`config.mk`:
```
export PLATFORM = ihp-sg13g2
export DESIGN_NAME = mem_data_arbiter
export DESIGN_NICKNAME = d
export VERILOG_FILES = /design/src/rtl/mem_data_arbiter.sv
export SDC_FILE = /design/constraint.sdc
export NUM_CORES = 1
export LEC_CHECK = 0
export BUFFER_PORTS_ARGS = -buffer_cell sg13g2_buf_2
export CORE_MARGIN = 20
export CORE_UTILIZATION = 50
export CTS_CLUSTER_SIZE = 6
export DETAILED_ROUTE_END_ITERATION = 7
export HOLD_SLACK_MARGIN = 0.08
export PLACE_DENSITY = 0.94
export SLEW_MARGIN = 20
export SYNTH_ARGS = -nofsm -noshare
export SYNTH_HDL_FRONTEND = slang
export SYNTH_SLANG_ARGS = --single-unit
```
`constraint.sdc`:
```
create_clock -name clk -period 1.9 [get_ports clk]
set_input_delay 0.095 -clock clk [delete_from_list [all_inputs] [get_ports clk]]
set_output_delay 0.095 -clock clk [all_outputs]
set_load 0.01 [all_outputs]
```
`src/rtl/mem_data_arbiter.sv`:
```
// Two-requester round-robin arbiter in front of a single-port, fixed-latency data memory.
// Writes complete in the grant cycle. Reads hold the memory address for MEM_LAT cycles.
// The read result is then returned to the requester that issued the read.
module mem_data_arbiter #(
  parameter int unsigned XLEN    = 32,
  parameter int unsigned MEM_LAT = 1
) (
  input  logic            clk,
  input  logic            reset,

  input  logic            r0_req,
  input  logic            r0_we,
  input  logic [XLEN-1:0] r0_addr,
  input  logic [XLEN-1:0] r0_wdata,
  output logic            r0_gnt,
  output logic            r0_rvalid,
  output logic [XLEN-1:0] r0_rdata,

  input  logic            r1_req,
  input  logic            r1_we,
  input  logic [XLEN-1:0] r1_addr,
  input  logic [XLEN-1:0] r1_wdata,
  output logic            r1_gnt,
  output logic            r1_rvalid,
  output logic [XLEN-1:0] r1_rdata,

  output logic [XLEN-1:0] mem_address,
  output logic [XLEN-1:0] mem_data,
  output logic            mem_iWrite,
  input  logic [XLEN-1:0] mem_out,

  output logic            busy
);

  localparam int unsigned CW = $clog2(MEM_LAT + 1);

  typedef enum logic [0:0] {StIdle, StRdWait} state_e;

  state_e            state_q;
  logic [CW-1:0]     cnt_q;
  logic              rr_last_q;   // requester granted most recently
  logic [XLEN-1:0]   rd_addr_q;
  logic              rd_owner_q;

  logic              sel_valid;
  logic              sel;         // 0 = r0, 1 = r1
  logic              sel_we;
  logic [XLEN-1:0]   sel_addr;
  logic [XLEN-1:0]   sel_wdata;

  // Winner selection: only in IDLE and never while reset is asserted.
  always_comb begin
    sel_valid = 1'b0;
    sel       = 1'b0;
    if (!reset && state_q == StIdle) begin
      if (r0_req && r1_req) begin
        sel_valid = 1'b1;
        sel       = ~rr_last_q;
      end else if (r0_req) begin
        sel_valid = 1'b1;
        sel       = 1'b0;
      end else if (r1_req) begin
        sel_valid = 1'b1;
        sel       = 1'b1;
      end
    end
    sel_we    = sel ? r1_we    : r0_we;
    sel_addr  = sel ? r1_addr  : r0_addr;
    sel_wdata = sel ? r1_wdata : r0_wdata;
  end

  // Grant pulses and memory-side drive.
  always_comb begin
    r0_gnt      = sel_valid && !sel;
    r1_gnt      = sel_valid && sel;
    mem_address = '0;
    mem_data    = '0;
    mem_iWrite  = 1'b0;
    if (state_q == StRdWait) begin
      mem_address = rd_addr_q;
    end else if (sel_valid) begin
      mem_address = sel_addr;
      mem_data    = sel_wdata;
      mem_iWrite  = sel_we;
    end
    busy = (state_q == StRdWait);
  end

  // Arbitration state, read sequencing and registered read responses.
  always_ff @(posedge clk) begin
    if (reset) begin
      state_q    <= StIdle;
      cnt_q      <= '0;
      rr_last_q  <= 1'b1;
      rd_addr_q  <= '0;
      rd_owner_q <= 1'b0;
      r0_rvalid  <= 1'b0;
      r1_rvalid  <= 1'b0;
      r0_rdata   <= '0;
      r1_rdata   <= '0;
    end else begin
      r0_rvalid <= 1'b0;
      r1_rvalid <= 1'b0;
      unique case (state_q)
        StIdle: begin
          if (sel_valid) begin
            rr_last_q <= sel;
            if (!sel_we) begin
              rd_addr_q  <= sel_addr;
              rd_owner_q <= sel;
              cnt_q      <= CW'(1);
              state_q    <= StRdWait;
            end
          end
        end
        StRdWait: begin
          if (cnt_q == CW'(MEM_LAT)) begin
            if (rd_owner_q) begin
              r1_rdata  <= mem_out;
              r1_rvalid <= 1'b1;
            end else begin
              r0_rdata  <= mem_out;
              r0_rvalid <= 1'b1;
            end
            cnt_q   <= '0;
            state_q <= StIdle;
          end else begin
            cnt_q <= cnt_q + CW'(1);
          end
        end
        default: state_q <= StIdle;
      endcase
    end
  end

endmodule
```
==> results of run 1 <==
-- registers in the layout, indices dropped and copies added (netlist names) --
register	count
r1_rdata	32
busy	1
r0_rvalid	1
r1_rvalid	1
r0_rdata	32
cnt_q	1
rr_last_q	1
rd_owner_q	1
rd_addr_q	32
-- critical path, delay by kind of cell --
family                 cells  cell delay, ps
and+or+nand+nor            4             700
buffers and inverters      5            1200
-- per-stage QoR --
step | utilization (%) | total power [mW] | hold slack, ps | instances
3_5_place_dp | 67.5 | 3.77 | 272 | 1130
3_3_place_gp | 67.5 | 3.75 | 267 | 1130
2_1_floorplan | - | 3.47 | 201 | 811
6_report | 79.0 | 5.89 | 172 | 1263
5_1_grt | 79.0 | 6.03 | 182 | 1263
4_1_cts | 78.7 | 5.85 | 227 | 1255
-- layer usage --
metal / wire, µm / share of wire, %
Metal4: 3200 / 8.6
Metal3: 14000 / 37
Metal5: 28 / 0.075
Metal2: 20200 / 54
-- power groups by stage --
stage	Sequential (mW)	Combinational (mW)	Clock, mW
floorplan	3.05	0.422	0
global placement	3.05	0.696	0
detailed placement	3.06	0.714	0
CTS	3.03	0.859	1.96
global route	3.04	0.970	2.03
finish	3.03	0.905	1.95
-- synth_stat cells (2+ instances only) --
master	n
inv_1	35
buf_1	32
a21o_1	32
a21oi_1	96
o21ai_1	31
mux2_1	34
nor4_1	7
nor3_1	34
and2_1	35
buf_8	13
or2_1	2
buf_4	9
nand2b_1	2
nor4_2	29
nand2_1	129
buf_2	11
nor2_1	34
nor2b_1	34
dfrbpq_1	102
-- area by class of cell --
class	instances	area, µm²	area share (%)
Inverter	35	191	1.13
Tie cell	102	740	4.38
Sequential cell	102	5000	29.6
Timing Repair Buffer	490	5020	29.7
Clock inverter	10	54.4	0.322
Clock buffer	17	749	4.44
Multi-Input combinational cell	507	5140	30.4
-- kinds of logic (layout without fill, tap and decap cells) --
group | after synthesis | after routing | share of synthesized area (%)
mux | 34 | 34 | 5.56
flops | 102 | 102 | 45.0
other cells | 1 | 102 | 0.0654
buf+inv | 100 | 552 | 8.65
compound gates | 161 | 161 | 14.3
simple gates | 312 | 312 | 26.5
-- worst paths after layout --
kind                     from            to  slack [ps]  cells past startpoint
setup / recovery        reset  rd_addr_q[8]          60                      9
hold / removal          r1_we    rd_owner_q         170                      3
setup reg to reg         busy  rd_addr_q[2]         120                      8
hold reg to reg   r0_rdata[2]   r0_rdata[2]         300                      2
-- what timing repair did --
item / 4_1_cts / 5_1_grt
hold buffers: 98 / 0
gates resized for setup: 0 / 4
hold endpoints to repair: 97 / 0
setup buffers: 0 / 8
setup endpoints to repair: 0 / 30
==> run summary, run 1 <==
Status: finished with violations
Failing checks: max-fanout violations
Fillers: 796
Area leader, netlist: dfrbpq_1
Worst Path Arrival: 2000 ps
DP HPWL: 25900 µm
Critical path class: in2reg
GRT Residual Overflow: 0
Gp weighted congestion: 0.613
# Taps: 0
Initial antenna violation count: 0
GR Metal4 Demand/Resource: 1.33%
Total CTS buffers: 17
CP cell instances: dlygate4sd3_1, buf_2, or2_1, or4_2, buf_2, buf_1, nor2_1, nor4_2, dlygate4sd3_1
Setup TNS: 0 ps
Via Count: 7309
Net Sw Power: 1.13 mW
Initial core utilization: 51.9%
Die width: 189 µm
Final ANT Viol Nets: 0
Grt Metal3 use: 17.4%
Synthesized cell area: 11100 µm²
1st-pass router iterations: 5
Core area: 21400 µm²
Endpoints failing setup: 0
Total clock sinks: 102
Syn_area_per_cell: 15.6 µm²
Die H: 189 µm
Commonest non-fill, non-tap cells in the layout: 309 x buf_2, 129 x nand2_1, 102 x dfrbpq_1, 102 x tiehi, 98 x dlygate4sd3_1
Nets: 1421
Worst Skew: 4.30 ps
Routed len/inst: 29.6 µm
CTS H-tree depth: 4
Critical-path top delay cell: dlygate4sd3_1
Share of the synthesized area in the top cell type: 45.0%
Placed Area: 14400 µm²
Pwr dens: 349 nW/µm²
Synth cell types: 28
Min Tclk post-route: 1840 ps
Critical path data required time: 2070 ps
Relative slew slack: 84.7%
Leakage power total: 437 nW
Final Cycle Share: 96.7%
Rows: 38
Worst-Skew Late Latency: 290 ps
Share of layout cells above drive strength 1: 28.6%
Busiest layer in global routing: Metal2
Sw frac: 19.3%
I/O Pins: 300
Most used flip-flop cell after synthesis: dfrbpq_1
Pins Over Slew Limit: 0
Logic pwr share: 15.4%
Layout area overhead: 52.2%
Fmax achieved: 545 MHz
Worst Setup End Kind: register
Seq/Total Area, Yosys: 45.0%
Buffers on Ports: 299
Iter 0 DRT Violations: 598
Longest Clk Path Bufs: 2
Tightest Pin Transition: 383 ps
Syn. warnings: 1
Die area: 35700 µm²
Peak supply drop: 18.9 mV
Class of the worst hold path: in2reg
Routed WL: 37400 µm
Metal2 Track Usage GR: 37.7%
Post-route cell area: 16900 µm²
Global-route wire length before repair: 54500 µm
Largest net degree at the start of global routing: 17
Via density: 5.79
CP max FO: 8
MaxCap Viol Count: 0
Seq cells post-synth: 102
Sequential power share: 51.5%
Post-synthesis cell count: 710
Final hold vios: 0
Setup Slack @ Placement: 473 ps
Crit-path max cell delay: 400 ps
GRT Util Overall: 13.5%
RSZ-0062 raised after global routing: no
Antenna cell count: 0
Clock Tree Root: buf_8
PnR worst setup slack: 63.6 ps
Pins over their fanout limit: 1
Commonest non-fill, non-tap cell in the layout: buf_2
Critical path launch point type: primary input
Int Pwr: 4.75 mW
Clock Pin Slew Worst Setup and Hold Paths: 30 ps
Vias in the first global route: 7013
DR DRC count: 0
CTS tree: built
Ranking of synthesized cells by area: dfrbpq_1 45%, nand2_1 8.4%, a21oi_1 7.8%
Clock Power Share: 33.1%
Power figures use the tool's default switching activity.
==> run 2, diff against run 1 <==
- CORE_UTILIZATION: 50 -> 32
- PLACE_DENSITY: 0.94 -> 0.68
==> run 2 against run 1 <==
Net effect: fmax increased by 5.0%; the run still ends with max-fanout violations unresolved; largest cell class unchanged; non-clock buffer count grew 10; sequential cell count unchanged.
==> run summary, run 2 (same netlist as run 1, synthesis figures left out) <==
CP max FO: 8 (unchanged)
MaxCap Viol Count: 0 (unchanged)
Final Cycle Share: 92.1% (-4.6 points)
DR WL Metal3: 14900 µm (+6.4%)
Antenna cell count: 0 (unchanged)
Critical path launch point type: primary input
Leakage power total: 1160 nW (+160%)
Critical path class: in2reg
Clock Pin Slew Worst Setup and Hold Paths: 30 ps (about the same)
Biggest regs: r0_rdata (32), r1_rdata (32), rd_addr_q (32)
Worst Setup EP: rd_addr_q[7]
Endpoints failing setup: 0 (unchanged)
Nets: 1431 (+0.70%)
Relative slew slack: 82.7% (-2.0 points)
Iter 0 DRT Violations: 241 (-60%)
Initial core utilization: 32.9% (-19 points)
CTS H-tree depth: 4 (unchanged)
Worst R2R Path Depth: 7 (-1)
Die H: 226 µm (+20%)
Min Tclk post-route: 1750 ps (-87.4 ps)
Commonest non-fill, non-tap cells in the layout: 309 x buf_2, 129 x nand2_1, 102 x dfrbpq_1, 102 x tiehi, 98 x dlygate4sd3_1
Final hold vios: 0 (unchanged)
Register Area: 5000 µm² (unchanged)
Core area: 33700 µm² (+58%)
Pins Over Slew Limit: 0 (unchanged)
Tightest Pin Transition: 433 ps (+50.3 ps)
1st-pass router iterations: 4 (-1)
Initial antenna violation count: 0 (unchanged)
Worst-Skew Late Latency: 300 ps (about the same)
Peak supply drop: 7.54 mV (-60%)
Worst Path Arrival: 1920 ps (-80 ps)
Routed len/inst: 26.5 µm (-11%)
DR DRC count: 0 (unchanged)
GRT Residual Overflow: 0 (unchanged)
Commonest non-fill, non-tap cell in the layout: buf_2
Metal2 WL: 18300 µm (-9.7%)
Die area: 51200 µm² (+43%)
CTS tree: built
Status: finished with violations
Clock Tree Root: buf_8
Worst Skew: 10.2 ps (+5.92 ps)
Rows: 48 (+26%)
Total clock sinks: 102 (unchanged)
Gp weighted congestion: 0.591 (-3.7%)
Layout area overhead: 53.1%
Pwr dens: 345 nW/µm² (-1.1%)
Failing checks: max-fanout violations
Pins over their fanout limit: 1 (unchanged)
DR WL Metal4: 598 µm (-81%)
Final ANT Viol Nets: 0 (unchanged)
Worst r2r src: busy
Worst reg2reg endpoint: rd_addr_q[7]
Total CTS buffers: 17 (unchanged)
I/O Pins: 300 (unchanged)
# Taps: 0 (unchanged)
Via Count: 6588 (-9.9%)
Class of the worst hold path: in2reg
Setup TNS: 0 ps (unchanged)
Hold path cells: 4 (+1)
GRT Util Overall: 8.61% (-4.8 points)
Buffers on Ports: 299 (unchanged)
Fillers: 1990 (+150%)
Vias in the first global route: 7071 (+0.83%)
DP HPWL: 26400 µm (+2.0%)
Share of layout cells above drive strength 1: 28.5% (-0.067 points)
Worst Setup End Kind: register
Setup crit start: reset
Multi-input gate area: 5140 µm² (about the same)
Global-route wire length before repair: 50500 µm (-7.3%)
Via density: 5.18 (-11%)
R2R setup slack: 160 ps (+40 ps)
Largest net degree at the start of global routing: 17 (unchanged)
Critical path data required time: 2080 ps (about the same)
Fmax achieved: 572 MHz (+5.0%)
Hold slack: 172 ps (-0.00600 ps)
Die width: 226 µm (+20%)
Routed WL: 33700 µm (-9.9%)
RSZ-0062 raised after global routing: no
Longest Clk Path Bufs: 2 (unchanged)
==> run 2: cell types whose count changed in the layout (fill, tap and decap cells not counted), sizes merged <==
| cell | delta |
|---|---|
| buf | +10 |
==> run 2: per-layer routing <==
metal,part of all wire (%),vias to the layer above,track usage (%)
Metal5,0,-,0
Metal1,-,3475,-
Metal4,1.8,0,0.0428
Metal3,44,107,13.7
Metal2,54,3006,21.6
==> run 2: repair_timing <==
action,CTS,global route
endpoints found under the setup margin,0,30
resized for setup,0,3
hold endpoints to repair,96,0
setup buffers,0,8
hold buffers,98,0
==> run 2: final cells by class <==
cell class	instances	share of cell area, %
flip-flops and latches	102	29.4
clock buffers	17	4.41
tie cells	102	4.36
inverters	35	1.12
clock inverters	10	0.320
multi-input cells	507	30.2
repair buffers	500	30.2
==> run 2: critical path, stage by stage <==
cell and delay (ps):
dlygate4sd3_1 380, buf_2 110, or2_1 180, nor4_2 180, buf_2 180, buf_1 170
nor3_1 80, nor4_2 150, dlygate4sd3_1 410
==> run 2: worst min-delay path by stage <==
stage,start,end,slack (ps)
3_5_place_dp,reset,r0_rdata[9],270
6_report,r1_we,rd_addr_q[30],170
4_1_cts,r1_we,rd_addr_q[30],150
2_1_floorplan,mem_out[0],r0_rdata[0],200
3_3_place_gp,reset,r0_rdata[8],270
5_1_grt,r1_we,rd_addr_q[30],170
==> run 2: power by group <==
group / total, mW / internal, mW / switching [mW]
combinational: 0.885 / 0.481 / 0.403
clock: 1.94 / 1.28 / 0.663
sequential: 3.03 / 3.00 / 0.0276
==> run 2: stage by stage <==
step | instance area [µm²] | worst slack, ps | cells | utilization (%) | total power [mW]
after global placement | 14500 | 461 | 1139 | 43.0 | 3.78
final | 17000 | 151 | 1273 | 50.4 | 5.86
after global routing | 17000 | 24.5 | 1273 | 50.4 | 6.07
after CTS | 16900 | 9.92 | 1265 | 50.1 | 5.88
after floorplan | 11800 | 875 | 811 | - | 3.47
after detailed placement | 14500 | 315 | 1140 | 43.0 | 3.78
==> run 3, diff against run 2 <==
- CELL_PAD_IN_SITES_DETAIL_PLACEMENT: not set -> 2
- CELL_PAD_IN_SITES_GLOBAL_PLACEMENT: not set -> 2
- PLACE_DENSITY: 0.68 -> 0.95
- SKIP_LAST_GASP: not set -> 1
==> run 3 against run 2 <==
Net effect: first-iteration DRC count is 62% higher; die area stayed put; combinational power is 6.6% higher; critical endpoint is now rd_addr_q[23]; register-to-register slack hardly changed; critical path depth stayed put; power is 1.8% higher; worst hold slack better by 130 ps; the run still ends with max-fanout violations unresolved.
==> run summary, run 3 (same netlist as run 1, synthesis figures left out) <==
Worst Setup End Kind: register
MaxCap Viol Count: 0 (unchanged)
Routed WL: 45300 µm (+34%)
Peak supply drop: 18.2 mV (+140%)
Worst-Skew Late Latency: 310 ps (about the same)
Pwr dens: 351 nW/µm² (+2.0%)
Initial core utilization: 32.9% (unchanged)
Setup TNS: 0 ps (unchanged)
Nets: 1428 (-0.21%)
Post-route cell area: 17000 µm² (-0.18%)
Largest net degree at the start of global routing: 17 (unchanged)
DR DRC count: 0 (unchanged)
Hold_sp: r0_rdata[10]
Leakage power total: 1130 nW (-2.5%)
DP HPWL: 31500 µm (+19%)
Grt Metal3 use: 14.4% (+0.73 points)
GRT Residual Overflow: 0 (unchanged)
Final hold vios: 0 (unchanged)
Placed Area: 14500 µm² (-0.18%)
Fmax achieved: 551 MHz (-3.6%)
Longest Clk Path Bufs: 2 (unchanged)
Relative slew slack: 82.5% (-0.19 points)
Metal2 Track Usage GR: 32.8% (+11 points)
Multi-input gate area: 5140 µm² (about the same)
Tightest Pin Transition: 438 ps (+4.68 ps)
Die H: 226 µm (unchanged)
Critical path data required time: 2080 ps (about the same)
R2R setup slack: 170 ps (about the same)
Share of layout cells above drive strength 1: 28.3% (-0.17 points)
Vias in the first global route: 7598 (+7.5%)
Worst Skew: 14.2 ps (+3.94 ps)
CP max FO: 8 (unchanged)
Worst r2r src: busy
Class of the worst hold path: reg2reg
I/O Pins: 300 (unchanged)
Biggest regs: r0_rdata (32), r1_rdata (32), rd_addr_q (32)
Core area: 33700 µm² (unchanged)
Clock Pin Slew Worst Setup and Hold Paths: 30 ps (about the same)
# Taps: 0 (unchanged)
Pins Over Slew Limit: 0 (unchanged)
Status: finished with violations
Worst reg2reg endpoint: rd_addr_q[11]
Hold path cells: 2 (-2)
Register Area: 5000 µm² (unchanged)
Worst Path Arrival: 2000 ps (+80 ps)
Critical path class: in2reg
Commonest non-fill, non-tap cells in the layout: 304 x buf_2, 129 x nand2_1, 102 x dfrbpq_1, 102 x tiehi, 97 x dlygate4sd3_1
1st-pass router iterations: 4 (unchanged)
Failing checks: max-fanout violations
Busiest layer in global routing: Metal2
Routed len/inst: 35.6 µm (+34%)
Hold EP: r0_rdata[10]
Iter 0 DRT Violations: 391 (+62%)
Worst R2R Path Depth: 8 (+1)
Via density: 5.64 (+8.9%)
Setup Slack @ Placement: 388 ps (+73.2 ps)
GR Metal4 Demand/Resource: 0.754% (+0.71 points)
Final ANT Viol Nets: 0 (unchanged)
GRT Util Overall: 11.4% (+2.8 points)
Setup crit start: reset
Antenna cell count: 0 (unchanged)
Gp weighted congestion: 0.595 (+0.68%)
Crit-path max cell delay: 400 ps (about the same)
Buffers on Ports: 299 (unchanged)
CP bufs+invs: 5 (unchanged)
RSZ-0062 raised after global routing: no
Layout area overhead: 52.8%
Global-route wire length before repair: 65300 µm (+29%)
Critical path launch point type: primary input
CP cell instances: dlygate4sd3_1, buf_2, or2_1, or4_2, buf_4, buf_1, nor2_1, nor4_2, dlygate4sd3_1
CTS tree: built
Commonest non-fill, non-tap cell in the layout: buf_2
Layout Utilization: 50.3% (-0.091 points)
Min Tclk post-route: 1810 ps (+65.9 ps)
Via Count: 7159 (+8.7%)
Total clock sinks: 102 (unchanged)
Die area: 51200 µm² (unchanged)
Rows: 48 (unchanged)
CTS H-tree depth: 4 (unchanged)
Largest delay contributor family on the critical path: buffers and inverters
Total CTS buffers: 17 (unchanged)
PnR worst setup slack: 85.1 ps (-65.9 ps)
Clock Tree Root: buf_8
Pins over their fanout limit: 1 (unchanged)
Most used cell, CP: dlygate4sd3_1
Final Cycle Share: 95.5% (+3.5 points)
Tot Pwr: 5.96 mW (+1.8%)
Fillers: 2230 (+12%)
Critical-path top delay cell: dlygate4sd3_1
Endpoints failing setup: 0 (unchanged)
Die width: 226 µm (unchanged)
Initial antenna violation count: 0 (unchanged)
[run 3: cell types whose count changed in the layout (fill, tap and decap cells not counted), sizes merged]
| cell | change |
|---|---|
| dlygate4sd3 | -1 |
| buf | -2 |
[run 3: how the worst max path moves through the flow]
stage,to,slack (ps),cells past startpoint
after floorplan,rd_addr_q[10],880,7
after global placement,rd_addr_q[1],450,6
after detailed placement,mem_data[9],390,8
after CTS,rd_addr_q[5],6,8
after global routing,rd_addr_q[23],20,9
final,rd_addr_q[23],90,9
[run 3: stage by stage]
| step | hold slack, ps | instances |
|---|---|---|
| 2_1_floorplan | 201 | 811 |
| 3_3_place_gp | 269 | 1137 |
| 3_5_place_dp | 280 | 1137 |
| 4_1_cts | 283 | 1261 |
| 5_1_grt | 322 | 1270 |
| 6_report | 299 | 1270 |
[run 3: per-layer routing]
metal	routed length (µm)	up-vias	part of all wire (%)
Metal1	-	3472	-
Metal2	27000	3493	60
Metal3	16400	190	36
Metal4	1850	4	4.1
Metal5	3	-	0.0066
[run 3: cell type report]
class,count,area share (%)
inverters,35,1.12
clock buffers,17,4.42
clock inverters,10,0.321
flip-flops and latches,102,29.5
multi-input cells,507,30.3
tie cells,102,4.36
repair buffers,497,30.0
[run 3: timing repair]
item | in CTS | in global routing
gates resized for setup | 0 | 2
endpoints found under the hold margin | 96 | 0
hold buffers | 97 | 0
endpoints found under the setup margin | 0 | 54
setup buffers | 0 | 9
[run 3: power by group]
part	switching, mW	internal [mW]	total [mW]
Sequential	0.0293	3.00	3.03
Clock	0.710	1.28	1.99
Combinational	0.465	0.478	0.943
Total	1.20	4.76	5.96
[run 3: worst min-delay path, cell delays in order (launching register included)]
cell and delay, ps:
dfrbpq_1 170, nand2_1 30, a21oi_1 60
